**config.mk**
```make
export PLATFORM = asap7
export DESIGN_NAME = mem_arbiter_flat
export DESIGN_NICKNAME = d
export VERILOG_FILES = /design/src/rtl/mem_arbiter_if.sv /design/src/rtl/mem_arbiter.sv /design/src/flat_wrapper.sv
export SDC_FILE = /design/constraint.sdc
export NUM_CORES = 1
export LEC_CHECK = 0
export BUFFER_PORTS_ARGS = -buffer_cell BUFx2_ASAP7_75t_R
export CAP_MARGIN = 15
export CORE_UTILIZATION = 31
export CORNER = TC
export DETAILED_ROUTE_END_ITERATION = 8
export PLACE_DENSITY = 0.91
export SYNTH_ARGS = -nofsm -noshare
export SYNTH_HDL_FRONTEND = slang
export SYNTH_SLANG_ARGS = --single-unit
```
**constraint.sdc**
```tcl
# times in ps, capacitances in fF
create_clock -name CLK -period 530 [get_ports CLK]
set_input_delay 53 -clock CLK [delete_from_list [all_inputs] [get_ports CLK]]
set_output_delay 53 -clock CLK [all_outputs]
set_load 5 [all_outputs]
```
**src/rtl/mem_arbiter_if.sv**
```systemverilog
// mem_arbiter_if: icache/dcache request ports and RAM port shared through the arbiter
interface mem_arbiter_if;
  logic        iREN;
  logic [31:0] iaddr;
  logic        iwait;
  logic [31:0] iload;
  logic        dREN;
  logic        dWEN;
  logic [31:0] daddr;
  logic [31:0] dstore;
  logic        dwait;
  logic [31:0] dload;
  logic        ramREN;
  logic        ramWEN;
  logic [31:0] ramaddr;
  logic [31:0] ramstore;
  logic [31:0] ramload;
  logic [1:0]  ramstate;
  modport slave (
    input  iREN, iaddr, dREN, dWEN, daddr, dstore, ramload, ramstate,
    output iwait, iload, dwait, dload, ramREN, ramWEN, ramaddr, ramstore
  );
  modport master (
    output iREN, iaddr, dREN, dWEN, daddr, dstore, ramload, ramstate,
    input  iwait, iload, dwait, dload, ramREN, ramWEN, ramaddr, ramstore
  );
endinterface

```
**src/rtl/mem_arbiter.sv**
```systemverilog
// mem_arbiter: grants the single-ported RAM to dcache or icache, data first with a starvation escape for instructions
module mem_arbiter #(
  parameter int STARVE_LIMIT = 4
) (
  input logic          CLK,
  input logic          nRST,
  mem_arbiter_if.slave bus
);
  localparam int CW = $clog2(STARVE_LIMIT + 1);
  localparam logic [CW-1:0] LIMIT = CW'(STARVE_LIMIT);
  typedef enum logic [1:0] {IDLE, IGRANT, DGRANT} state_t;
  state_t state, next_state;
  logic [CW-1:0] starve_cnt;
  logic dreq, access, i_done, d_done;
  assign dreq = bus.dREN | bus.dWEN;
  assign access = bus.ramstate == 2'd2;
  assign i_done = state == IGRANT && bus.iREN && access;
  assign d_done = state == DGRANT && dreq && access;
  assign bus.iload = bus.ramload;
  assign bus.dload = bus.ramload;
  always_ff @(posedge CLK, negedge nRST)
    if (!nRST) begin
      state <= IDLE;
      starve_cnt <= '0;
    end else begin
      state <= next_state;
      if (!bus.iREN || i_done) starve_cnt <= '0;
      else if (d_done && starve_cnt != LIMIT) starve_cnt <= starve_cnt + 1'b1;
    end
  // A dropped request aborts the grant combinationally; no wait pulse is produced.
  always_comb begin
    next_state = state;
    bus.iwait = 1'b1;
    bus.dwait = 1'b1;
    bus.ramREN = 1'b0;
    bus.ramWEN = 1'b0;
    bus.ramaddr = '0;
    bus.ramstore = '0;
    case (state)
      IDLE: next_state = (dreq && bus.iREN && starve_cnt == LIMIT) ? IGRANT :
                         dreq ? DGRANT : bus.iREN ? IGRANT : IDLE;
      IGRANT:
        if (!bus.iREN) next_state = IDLE;
        else begin
          bus.ramREN = 1'b1;
          bus.ramaddr = bus.iaddr;
          bus.iwait = !access;
          next_state = access ? IDLE : IGRANT;
        end
      DGRANT:
        if (!dreq) next_state = IDLE;
        else begin
          bus.ramWEN = bus.dWEN;
          bus.ramREN = !bus.dWEN;
          bus.ramaddr = bus.daddr;
          bus.ramstore = bus.dstore;
          bus.dwait = !access;
          next_state = access ? IDLE : DGRANT;
        end
      default: next_state = IDLE;
    endcase
  end
endmodule

```
**src/flat_wrapper.sv**
```systemverilog
// flat-port wrapper written by rule: the top's interface ports become plain ports
module mem_arbiter_flat 
#(
  parameter int STARVE_LIMIT = 4
)
  (CLK, nRST, bus_iREN, bus_iaddr, bus_dREN, bus_dWEN, bus_daddr, bus_dstore, bus_ramload, bus_ramstate, bus_iwait, bus_iload, bus_dwait, bus_dload, bus_ramREN, bus_ramWEN, bus_ramaddr, bus_ramstore);
  mem_arbiter_if bus_i ();
  input logic CLK;
  input logic nRST;
  input wire logic [$bits(bus_i.iREN)-1:0] bus_iREN;
  input wire logic [$bits(bus_i.iaddr)-1:0] bus_iaddr;
  input wire logic [$bits(bus_i.dREN)-1:0] bus_dREN;
  input wire logic [$bits(bus_i.dWEN)-1:0] bus_dWEN;
  input wire logic [$bits(bus_i.daddr)-1:0] bus_daddr;
  input wire logic [$bits(bus_i.dstore)-1:0] bus_dstore;
  input wire logic [$bits(bus_i.ramload)-1:0] bus_ramload;
  input wire logic [$bits(bus_i.ramstate)-1:0] bus_ramstate;
  output wire logic [$bits(bus_i.iwait)-1:0] bus_iwait;
  output wire logic [$bits(bus_i.iload)-1:0] bus_iload;
  output wire logic [$bits(bus_i.dwait)-1:0] bus_dwait;
  output wire logic [$bits(bus_i.dload)-1:0] bus_dload;
  output wire logic [$bits(bus_i.ramREN)-1:0] bus_ramREN;
  output wire logic [$bits(bus_i.ramWEN)-1:0] bus_ramWEN;
  output wire logic [$bits(bus_i.ramaddr)-1:0] bus_ramaddr;
  output wire logic [$bits(bus_i.ramstore)-1:0] bus_ramstore;
  assign bus_i.iREN = bus_iREN;
  assign bus_i.iaddr = bus_iaddr;
  assign bus_i.dREN = bus_dREN;
  assign bus_i.dWEN = bus_dWEN;
  assign bus_i.daddr = bus_daddr;
  assign bus_i.dstore = bus_dstore;
  assign bus_i.ramload = bus_ramload;
  assign bus_i.ramstate = bus_ramstate;
  assign bus_iwait = bus_i.iwait;
  assign bus_iload = bus_i.iload;
  assign bus_dwait = bus_i.dwait;
  assign bus_dload = bus_i.dload;
  assign bus_ramREN = bus_i.ramREN;
  assign bus_ramWEN = bus_i.ramWEN;
  assign bus_ramaddr = bus_i.ramaddr;
  assign bus_ramstore = bus_i.ramstore;
  mem_arbiter #(.STARVE_LIMIT(STARVE_LIMIT)) u_core (.CLK(CLK), .nRST(nRST), .bus(bus_i));
endmodule
```
==> Word-level counts from Yosys, hierarchy flattened <==
Index checks and enable logic that the tools add are counted.
{ "totals": {"register_bits": 5, "output_inout_bits": 132, "word_cells": 46} }
{ "op_classes": {"add_sub_neg": 1, "n_eq_ne": 5, "muxes": 24, "bitwise_logic": 1, "n_reduce_logical": 13} }
{ "op_table": {"columns": ["operator", "count"], "rows": [
  ["32-bit two-way mux", 4],
  ["32-bit case mux with 2 select lines", 1],
  ["1-bit two-way mux", 10],
  ["2-bit two-way mux", 5],
  ["1-bit logical AND", 7],
  ["3-bit two-way mux", 2],
  ["2-bit case mux with 3 select lines", 1],
  ["2-bit equality test, second input constant", 2],
  ["3-bit by 1-bit adder with 3-bit output, second input constant", 1],
  ["3-bit equality test, second input constant", 1],
  ["1-bit zero test", 3],
  ["3-bit inequality test, second input constant", 1],
  ["2-bit by 1-bit equality test with 1-bit output, second input constant", 1],
  ["2-bit zero test", 1],
  ["1-bit case mux with 2 select lines", 1],
  ["2-bit nonzero test", 1],
  ["1-bit logical OR", 1],
  ["1-bit bitwise OR", 1]
]} }

==> Depth between registers and ports, before layout <==
Gate-level depths: netlist of the first run.
{ "logic_depth": {"ltp_word": 6, "ltp_mapped": 6, "depth_no_buf": 4} }

==> Worst setup path after synthesis of the first run <==
Ideal clock, no wire load.
{ "synth_timing": {"kind": "flip-flop to output port", "from": "register u_core.state[1]", "to": "output port bus_ramaddr[23]", "t_arrival_ps": 204.6, "required_time_ps": 477.0, "setup_slack_ps": 272.4, "stages_incl_launch_ff": 6, "path_buffers": 2, "cell_sequence": "DFFASRHQNx1 > INVx1 > AND3x1 > BUFx6f > BUFx2 > AO22x1"} }
{ "synth_between": {"elab_chain_len": 2, "word_cells_on_any_way": 3, "cone_classes": "eq/ne (2); mux (1)"} }
{ "synth_lines": {"columns": ["element", "line_no", "text"], "rows": [
  ["from (decl)", "mem_arbiter.sv:12", "state_t state, next_state;"],
  ["from (signal assigned)", "mem_arbiter.sv:26", "state <= next_state;"],
  ["2-bit equality test / 2-bit by 1-bit equality test with 1-bit output (equally long branches)", "mem_arbiter.sv:39", "case (state)"],
  ["32-bit case mux with 2 select lines (*)", "mem_arbiter.sv:39", null],
  ["to (decl)", "flat_wrapper.sv:24", "output wire logic [$bits(bus_i.ramaddr)-1:0] bus_ramaddr;"]
]} }
Every way passes the cells marked *; elsewhere a longest branch is shown, timed or not.

==> Final worst setup path of the first run <==
{ "layout_timing": {"from": "register u_core.state[1]", "to": "output port bus_ramaddr[10]"} }
The elaborated chain is that of the path after synthesis.

==> results by group, run 1 <==
Critical path
  – Crit. End Element: output port
  – Reg2reg setup slack: 251 ps
  – Slowest cell delay on critical path: approximately 68 ps
  – Required @ worst endpoint: 477 ps
  – CP bufs+invs: 3
  – Crit-path cells: INVx1, AND3x1, BUFx3, AO22x2, BUFx2
  – Worst-path maximum fanout: 71
  – WP depth: 5
  – CP max stage cell: DFFASRHQNx1
  – CP Launch Type: flip-flop
  – CP Class: flip-flop to output port
  – CP delay by family, top: buffers and inverters
  – Worst Path Arrival: 324 ps
  – FF-to-FF path depth: 5

GRT
  – Largest net degree at the start of global routing: 72
  – GR M2 Demand/Resource: 15.29%
  – Via count of the first global-routing pass: between 2,000 and 2,500
  – M4 usage in global routing: around 3.7%
  – GRT M3 Usage: 14.89%
  – GRT busiest layer: M2
  – First-pass GRT wire length: 1.049 mm
  – Congestion Overflow GR: 0
  – GRT Overall Usage: 8.542%

Power and ir drop
  – Worst vdd ir: roughly 1.5 mV
  – NetSw: 0.0001183 W
  – Logic pwr share: 88.8%
  – Static Leakage: 24.90 nW
  – Pwr Density: roughly 7900 mW/mm^2
  – Register share of total power: 5.7%
  – Net Sw Frac: 55.05%
  – Pint: roughly 0.000097 W
  – Clock network power share: about 5.5%

Route
  – M3 Routed Length: 265 um
  – Detailed-route via count: 2,134
  – Number of remaining DRC errors: 0
  – WL M4: 83 um
  – Drt wl/cell: 2.012 um
  – DR pass1 iterations: 4
  – Via density: 6.203
  – DR iter-0 viols: 18
  – Final WL: 692 um
  – Length of routed wiring on M2: between 200 and 250 um
  – Post-route ant nets: 0

Cells and area
  – Non-Filler Instances: 344
  – Commonest non-fill, non-tap cell in the layout: BUFx2
  – Share of layout cells above drive strength 1: 85.42%
  – # nets final: 424
  – Area grow syn2layout: 47.40%
  – Most frequent cells in the layout: BUFx2, AND2x2, AO22x2, INVx1
  – Area of the multi-input gates: ~10 sq um
  – ANT cells: 0
  – Register area: between 1.5 and 2 sq um
  – # fillers: roughly 340

STA
  – Fin. max-slew vios: 0
  – Post-route worst setup slack: between 150 and 200 ps
  – Fin crit share: a little under three quarters
  – Final setup viols: 0
  – RSZ-0062 raised after global routing: false
  – Aggregate negative setup slack: 0 ps
  – Endpoints failing hold: 0
  – Relative slew slack: 39.65%
  – Min Clock Period, post-route: between 300 and 400 ps
  – Worst slew pin tran: 193.1 ps
  – Worst hold margin: 10.50 ps
  – Clock Skew: 1.372 ps
  – Max Freq: 2.654 GHz

Placed design
  – Post-place setup slack: roughly 210 ps
  – Buffers on Ports: 170
  – Post-DP HPWL: 603.1 um
  – Dpl cells: 340
  – GP Congestion: 0.5618

Floorplanning
  – Die Height: 9.734 um
  – Die X: 9.734 um
  – Core ar.: slightly below 60 sq um
  – Die area: 94.75 sq um
  – Num rows: 28
  – Ports: 267
  – Starting density of the core: a little under a third

Yosys
  – Cell Area, Synth: between 15 and 20 sq um
  – Synth top area cells: BUFx2, AO22x2, AND2x2
  – Cells after Synth: 185
  – Yosys Warn Count: 1
  – Synth area leader: BUFx2
  – Top-area cell type share of the netlist area: between 20% and 30%
  – Seq cells post-synth: 5
  – Sequential area share after synthesis: 10.22%
  – Syn Area/Cell: around 0.1 sq um
  – Cell variety after synth: 23

Clock network
  – CTS H-tree lvls: 1
  – Setup bufs post-CTS: 0
  – Worst skew pair latency: 35 ps
  – Sink Count: 5
  – Root buf cell: BUFx2
  – CTS resizes: 0
  – Hold_buf cts: 0
  – CTS Buf Count: 3
  – CTS tree: done
  – Max clock buf depth: 2
  – Reg clk slew, reported paths: around 11 ps

Hold path
  – HP Class: input port to asynchronous set/reset pin

Run status
  – Status: complete, no violations

Run
  – Max_cap viols: 0
==> cell families after synthesis <==
kind of cell           Yosys count  synth area share (%)
DFF                              5                 10.22
other                            1                0.2358
and+or+nand+nor                 52                 24.84
buffers and inverters           85                 33.57
AOI/OAI and AO/OA               42                 31.13
==> per-layer routing <==
layer / vias up / part of all wire [%]
M7: - / 0
M3: 206 / 38
M4: 194 / 12
M5: 39 / 16
M6: 10 / 2.9
M1: 768 / -
M2: 917 / 30
==> cells in the mapped netlist, drive strengths merged <==
cell type	count
AO33	2
DFFASRHQN	5
INV	8
AND3	5
OR4	1
OR3	1
AND2	36
TIEHI	1
AO221	1
OAI21	1
NOR2	1
OA211	2
BUF	77
AO21	3
AO22	32
AND4	1
OR2	2
AO32	1
NAND2	4
AND5	1
==> power groups by stage <==
stage / sequential (W) / clock [W] / combinational, W
2_1_floorplan: 0.0000121 / 0 / 0.000163
3_3_place_gp: 0.0000123 / 0 / 0.000189
3_5_place_dp: 0.0000123 / 0 / 0.000191
4_1_cts: 0.0000122 / 0.0000119 / 0.000191
5_1_grt: 0.0000125 / 0.0000125 / 0.000197
6_report: 0.0000122 / 0.0000118 / 0.000191
==> final cells by class <==
class / count / area share [%]
Sequential cell: 5 / 6.933
Timing Repair Buffer: 172 / 45.97
Clock buffer: 4 / 1.067
Inverter: 8 / 1.280
Tap cell: 56 / 5.973
Multi-Input combinational cell: 94 / 37.97
Tie cell: 5 / 0.8000
==> per-stage QoR <==
| step | util (%) | power [W] | instance area [sq um] |
|---|---|---|---|
| 2_1_floorplan | - | 0.0001749 | 18.72 |
| 3_3_place_gp | 46.65 | 0.0002015 | 27.05 |
| 3_5_place_dp | 46.65 | 0.0002029 | 27.05 |
| 4_1_cts | 47.16 | 0.0002149 | 27.34 |
| 5_1_grt | 47.16 | 0.0002218 | 27.34 |
| 6_report | 47.16 | 0.0002148 | 27.34 |
==> final timing paths <==
kind                                             startpoint                          endpoint
min in group CLK                            bus_ramstate[1]         u_core.state[1]$_DFF_PN0_
min reg2reg                u_core.starve_cnt[0]$_DFFE_PN0P_  u_core.starve_cnt[0]$_DFFE_PN0P_
max in group asynchronous                              nRST         u_core.state[0]$_DFF_PN0_
min                                                    nRST  u_core.starve_cnt[2]$_DFFE_PN0P_
max                               u_core.state[1]$_DFF_PN0_                   bus_ramaddr[10]
max reg2reg                       u_core.state[1]$_DFF_PN0_  u_core.starve_cnt[2]$_DFFE_PN0P_
==> state kept, by name, summed over array words and instances, names as in the netlist <==
register	cells
u_core.state	2
u_core.starve_cnt	3
Power figures use the tool's default switching activity.
==> run 2, diff against run 1 <==
Settings changed: ABC_AREA set to 1, CORE_UTILIZATION 31 to 27, PLACE_DENSITY 0.91 to 0.83.
Clock period 530 ps to 310 ps, I/O delays scaled along.
==> run 2 against run 1 <==
Compared with the run above: die area up 14%; worst setup slack worse by 150 ps; register-to-register slack worse by 160 ps; sequential power rose by 76%; critical path depth is 1 higher; hold slack lost 7.6 ps; critical endpoint is now bus_ramaddr[1]; largest cell class unchanged; largest power group unchanged.
==> results by group, run 2 <==
Clock network
  – Sink Count: 5 (unchanged)
  – CTS Buf Count: 3 (unchanged)
  – Worst skew pair latency: 36 ps (about the same)
  – Max clock buf depth: 2 (unchanged)
  – CTS H-tree lvls: 1 (unchanged)
  – CTS tree: done
  – Reg clk slew, reported paths: 13 ps (+2 ps)
  – Root buf cell: BUFx2

Floorplanning
  – Num rows: 30 (+7.1%)
  – Die Height: 10.39 um (+6.7%)
  – Starting density of the core: 28.22% (-3.8 points)
  – Core ar.: 67.36 sq um (+16%)
  – Die area: 108.0 sq um (+14%)
  – Ports: 267 (unchanged)
  – Die X: 10.39 um (+6.7%)

Placed design
  – GP Congestion: 0.6253 (+11%)
  – Post-DP HPWL: 579 um (-4.0%)
  – Buffers on Ports: 170 (unchanged)

Power and ir drop
  – NetSw: 0.0002100 W (+78%)
  – Pint: 0.0001691 W (+75%)
  – Logic pwr share: 88.8% (about the same)
  – Net Sw Frac: 55.40% (+0.35 points)
  – Register share of total power: 5.7% (about the same)
  – Static Leakage: 25.23 nW (+1.3%)
  – Clock network power share: 5.6% (about the same)
  – Pwr Density: 13,310 mW/mm^2 (+69%)
  – Worst vdd ir: 3.311 mV (+120%)

Cells and area
  – Most frequent cells in the layout: BUFx2, AND2x2, AO22x1, AO22x2, INVx1
  – Largest register FFs: 3 (unchanged)
  – # nets final: 429 (+1.2%)
  – Commonest non-fill, non-tap cell in the layout: BUFx2
  – Share of layout cells above drive strength 1: 79.52% (-5.9 points)
  – Most flop-heavy register: u_core.starve_cnt
  – Area grow syn2layout: 49.85%
  – ANT cells: 0 (unchanged)
  – Largest registers: u_core.starve_cnt: 3 flops, u_core.state: 2 flops

STA
  – Max Freq: approximately 3.2 GHz
  – Final setup viols: 0 (unchanged)
  – Clock Skew: 1.950 ps (+0.5782 ps)
  – Relative slew slack: 71.32% (+32 points)
  – Min Clock Period, post-route: 309.8 ps
  – Endpoints failing hold: 0 (unchanged)
  – Fin crit share: 99.92%
  – Worst hold margin: 2.924 ps (-7.580 ps)
  – Worst slew pin tran: 91.78 ps (-101.3 ps)
  – Aggregate negative setup slack: 0 ps (unchanged)
  – Fin. max-slew vios: 0 (unchanged)

Yosys
  – Synth area leader: BUFx2
  – Syn Area/Cell: 0.1028 sq um (+2.5%)
  – Yosys Warn Count: 1 (unchanged)
  – Top-area cell type share of the netlist area: 26.07% (-1.8 points)
  – Most common library cells after synthesis: BUFx2, AND2x2, AO22x1, AO22x2, INVx1
  – Seq cells post-synth: 5 (unchanged)
  – Cells after Synth: 185 (unchanged)
  – Most frequent cell after synthesis: BUFx2
  – Cell Area, Synth: 19.01 sq um (+2.5%)
  – Synth top area cells: BUFx2, AO22x1, AND2x2
  – Sequential area share after synthesis: 9.969% (-0.25 points)
  – Top_reg_cell synth: DFFASRHQNx1
  – Cell variety after synth: 23 (unchanged)
  – Ys async rst share: 100.0% (unchanged)

Route
  – Final WL: 655 um (-5.3%)
  – DR pass1 iterations: 4 (unchanged)
  – Drt wl/cell: 1.856 um (-7.8%)
  – Number of remaining DRC errors: 0 (unchanged)
  – DR iter-0 viols: 49 (+31)
  – Detailed-route via count: 2,024 (-5.2%)
  – Via density: 5.734 (-7.6%)
  – Post-route ant nets: 0 (unchanged)

Critical path
  – CP Launch Type: flip-flop
  – Crit. End Element: output port
  – Crit-path cells: INVx2, NAND2x2, NOR2x2, BUFx12f, AO22x2, BUFx2
  – CP max stage cell: DFFASRHQNx1
  – CP Class: flip-flop to output port
  – Slowest cell delay on critical path: 69 ps (about the same)
  – Required @ worst endpoint: 279 ps (-198 ps)
  – Worst-path maximum fanout: 68 (-4.2%)
  – Worst Path Arrival: 279 ps (-45 ps)

GRT
  – GR M2 Demand/Resource: 14.19% (-1.1 points)
  – Congestion Overflow GR: 0 (unchanged)
  – GRT Overall Usage: 6.876% (-1.7 points)
  – Via count of the first global-routing pass: 2,004 (-2.7%)
  – GRT busiest layer: M2
  – Largest net degree at the start of global routing: 69 (-4.2%)
  – First-pass GRT wire length: 970 um (-7.5%)
  – GRT M3 Usage: 10.06% (-4.8 points)
  – M4 usage in global routing: 4.500% (+0.83 points)

Run status
  – Status: complete, no violations

Hold path
  – HP Class: input port to asynchronous set/reset pin

Run
  – Max_cap viols: 0 (unchanged)
## run 2: cell count changes after synthesis, moves of 3 or more
cell / previous run / this run
AO22x2: 27 / 8
AND2x2: 36 / 30
NOR2x1: 1 / 6
BUFx2: 71 / 68
AO22x1: 5 / 25
NAND2x2: 0 / 3
AND2x4: 0 / 3
## run 2: stage by stage
stage	std cells	area, sq um	power, W	util [%]	setup WS, ps
6_report	353	28.49	0.0003791	42.29	0.2353
5_1_grt	353	28.49	0.0003913	42.29	-7.816
3_5_place_dp	346	27.76	0.0003492	41.21	43.92
3_3_place_gp	346	27.76	0.0003464	41.21	47.71
2_1_floorplan	189	19.19	0.0003028	-	81.42
4_1_cts	351	28.12	0.0003708	41.75	4.552
## run 2: logic make-up after synthesis
family                 count (synthesis)  synth area share (%)
XOR/XNOR                               2                 1.687
AND/OR/NAND/NOR                       55                 29.22
flip-flops                             5                 9.969
other                                  1                0.2301
AO/OA/AOI/OAI                         39                 26.61
buffers and inverters                 83                 32.29
## run 2: worst max-delay path: cells and delay by family (launching register included)
kind | cells | cell delay (ps)
compound gates | 1 | 42
buf+inv | 3 | 68
flops | 1 | 69
simple gates | 2 | 37
## run 2: layout make-up
type | count | area, sq um
fillers | 355 | 38.87
flip-flops and latches | 5 | 1.895
inverters | 9 | 0.4228
clock buffers | 4 | 0.2916
well taps | 60 | 1.750
multi-input cells | 96 | 11.01
repair buffers | 174 | 12.90
tie cells | 5 | 0.2187
## run 2: per-layer routing
layer  up-vias  part of all wire, %  routed length, um
M1         760                    -                  -
M2         883                   35                232
M3         211                   35                230
M4         129                   16                106
M5          39                   11                 73
M6           2                  1.7                 11
M7           -                    0                  0
## run 2: final timing paths
path | from | end | slack [ps] | depth (start not counted)
hold reg to reg | u_core.starve_cnt[2]$_DFFE_PN0P_ | u_core.starve_cnt[2]$_DFFE_PN0P_ | 74 | 3
setup reg to reg | u_core.state[1]$_DFF_PN0_ | u_core.starve_cnt[0]$_DFFE_PN0P_ | 87 | 7
setup / recovery | u_core.state[1]$_DFF_PN0_ | bus_ramaddr[1] | 0.2 | 6
min in group CLK | bus_iREN | u_core.state[1]$_DFF_PN0_ | 29 | 3
hold / removal | nRST | u_core.state[0]$_DFF_PN0_ | 3 | 2
max in group asynchronous | nRST | u_core.starve_cnt[0]$_DFFE_PN0P_ | 292 | 2
## run 2: power groups by stage
stage	combinational [W]	clock [W]	sequential (W)
after floorplan	0.000281	0	0.0000217
after global placement	0.000324	0	0.0000221
after detailed placement	0.000327	0	0.0000222
after CTS	0.000328	0.0000212	0.0000219
after global routing	0.000347	0.0000222	0.0000217
final	0.000337	0.0000211	0.0000215
## run 2: repair_timing
action                                 CTS  global route
setup endpoints to repair                0            53
endpoints found under the hold margin    5             0
setup buffers                            0             2
resized for setup                        0             8
hold buffers                             1             0
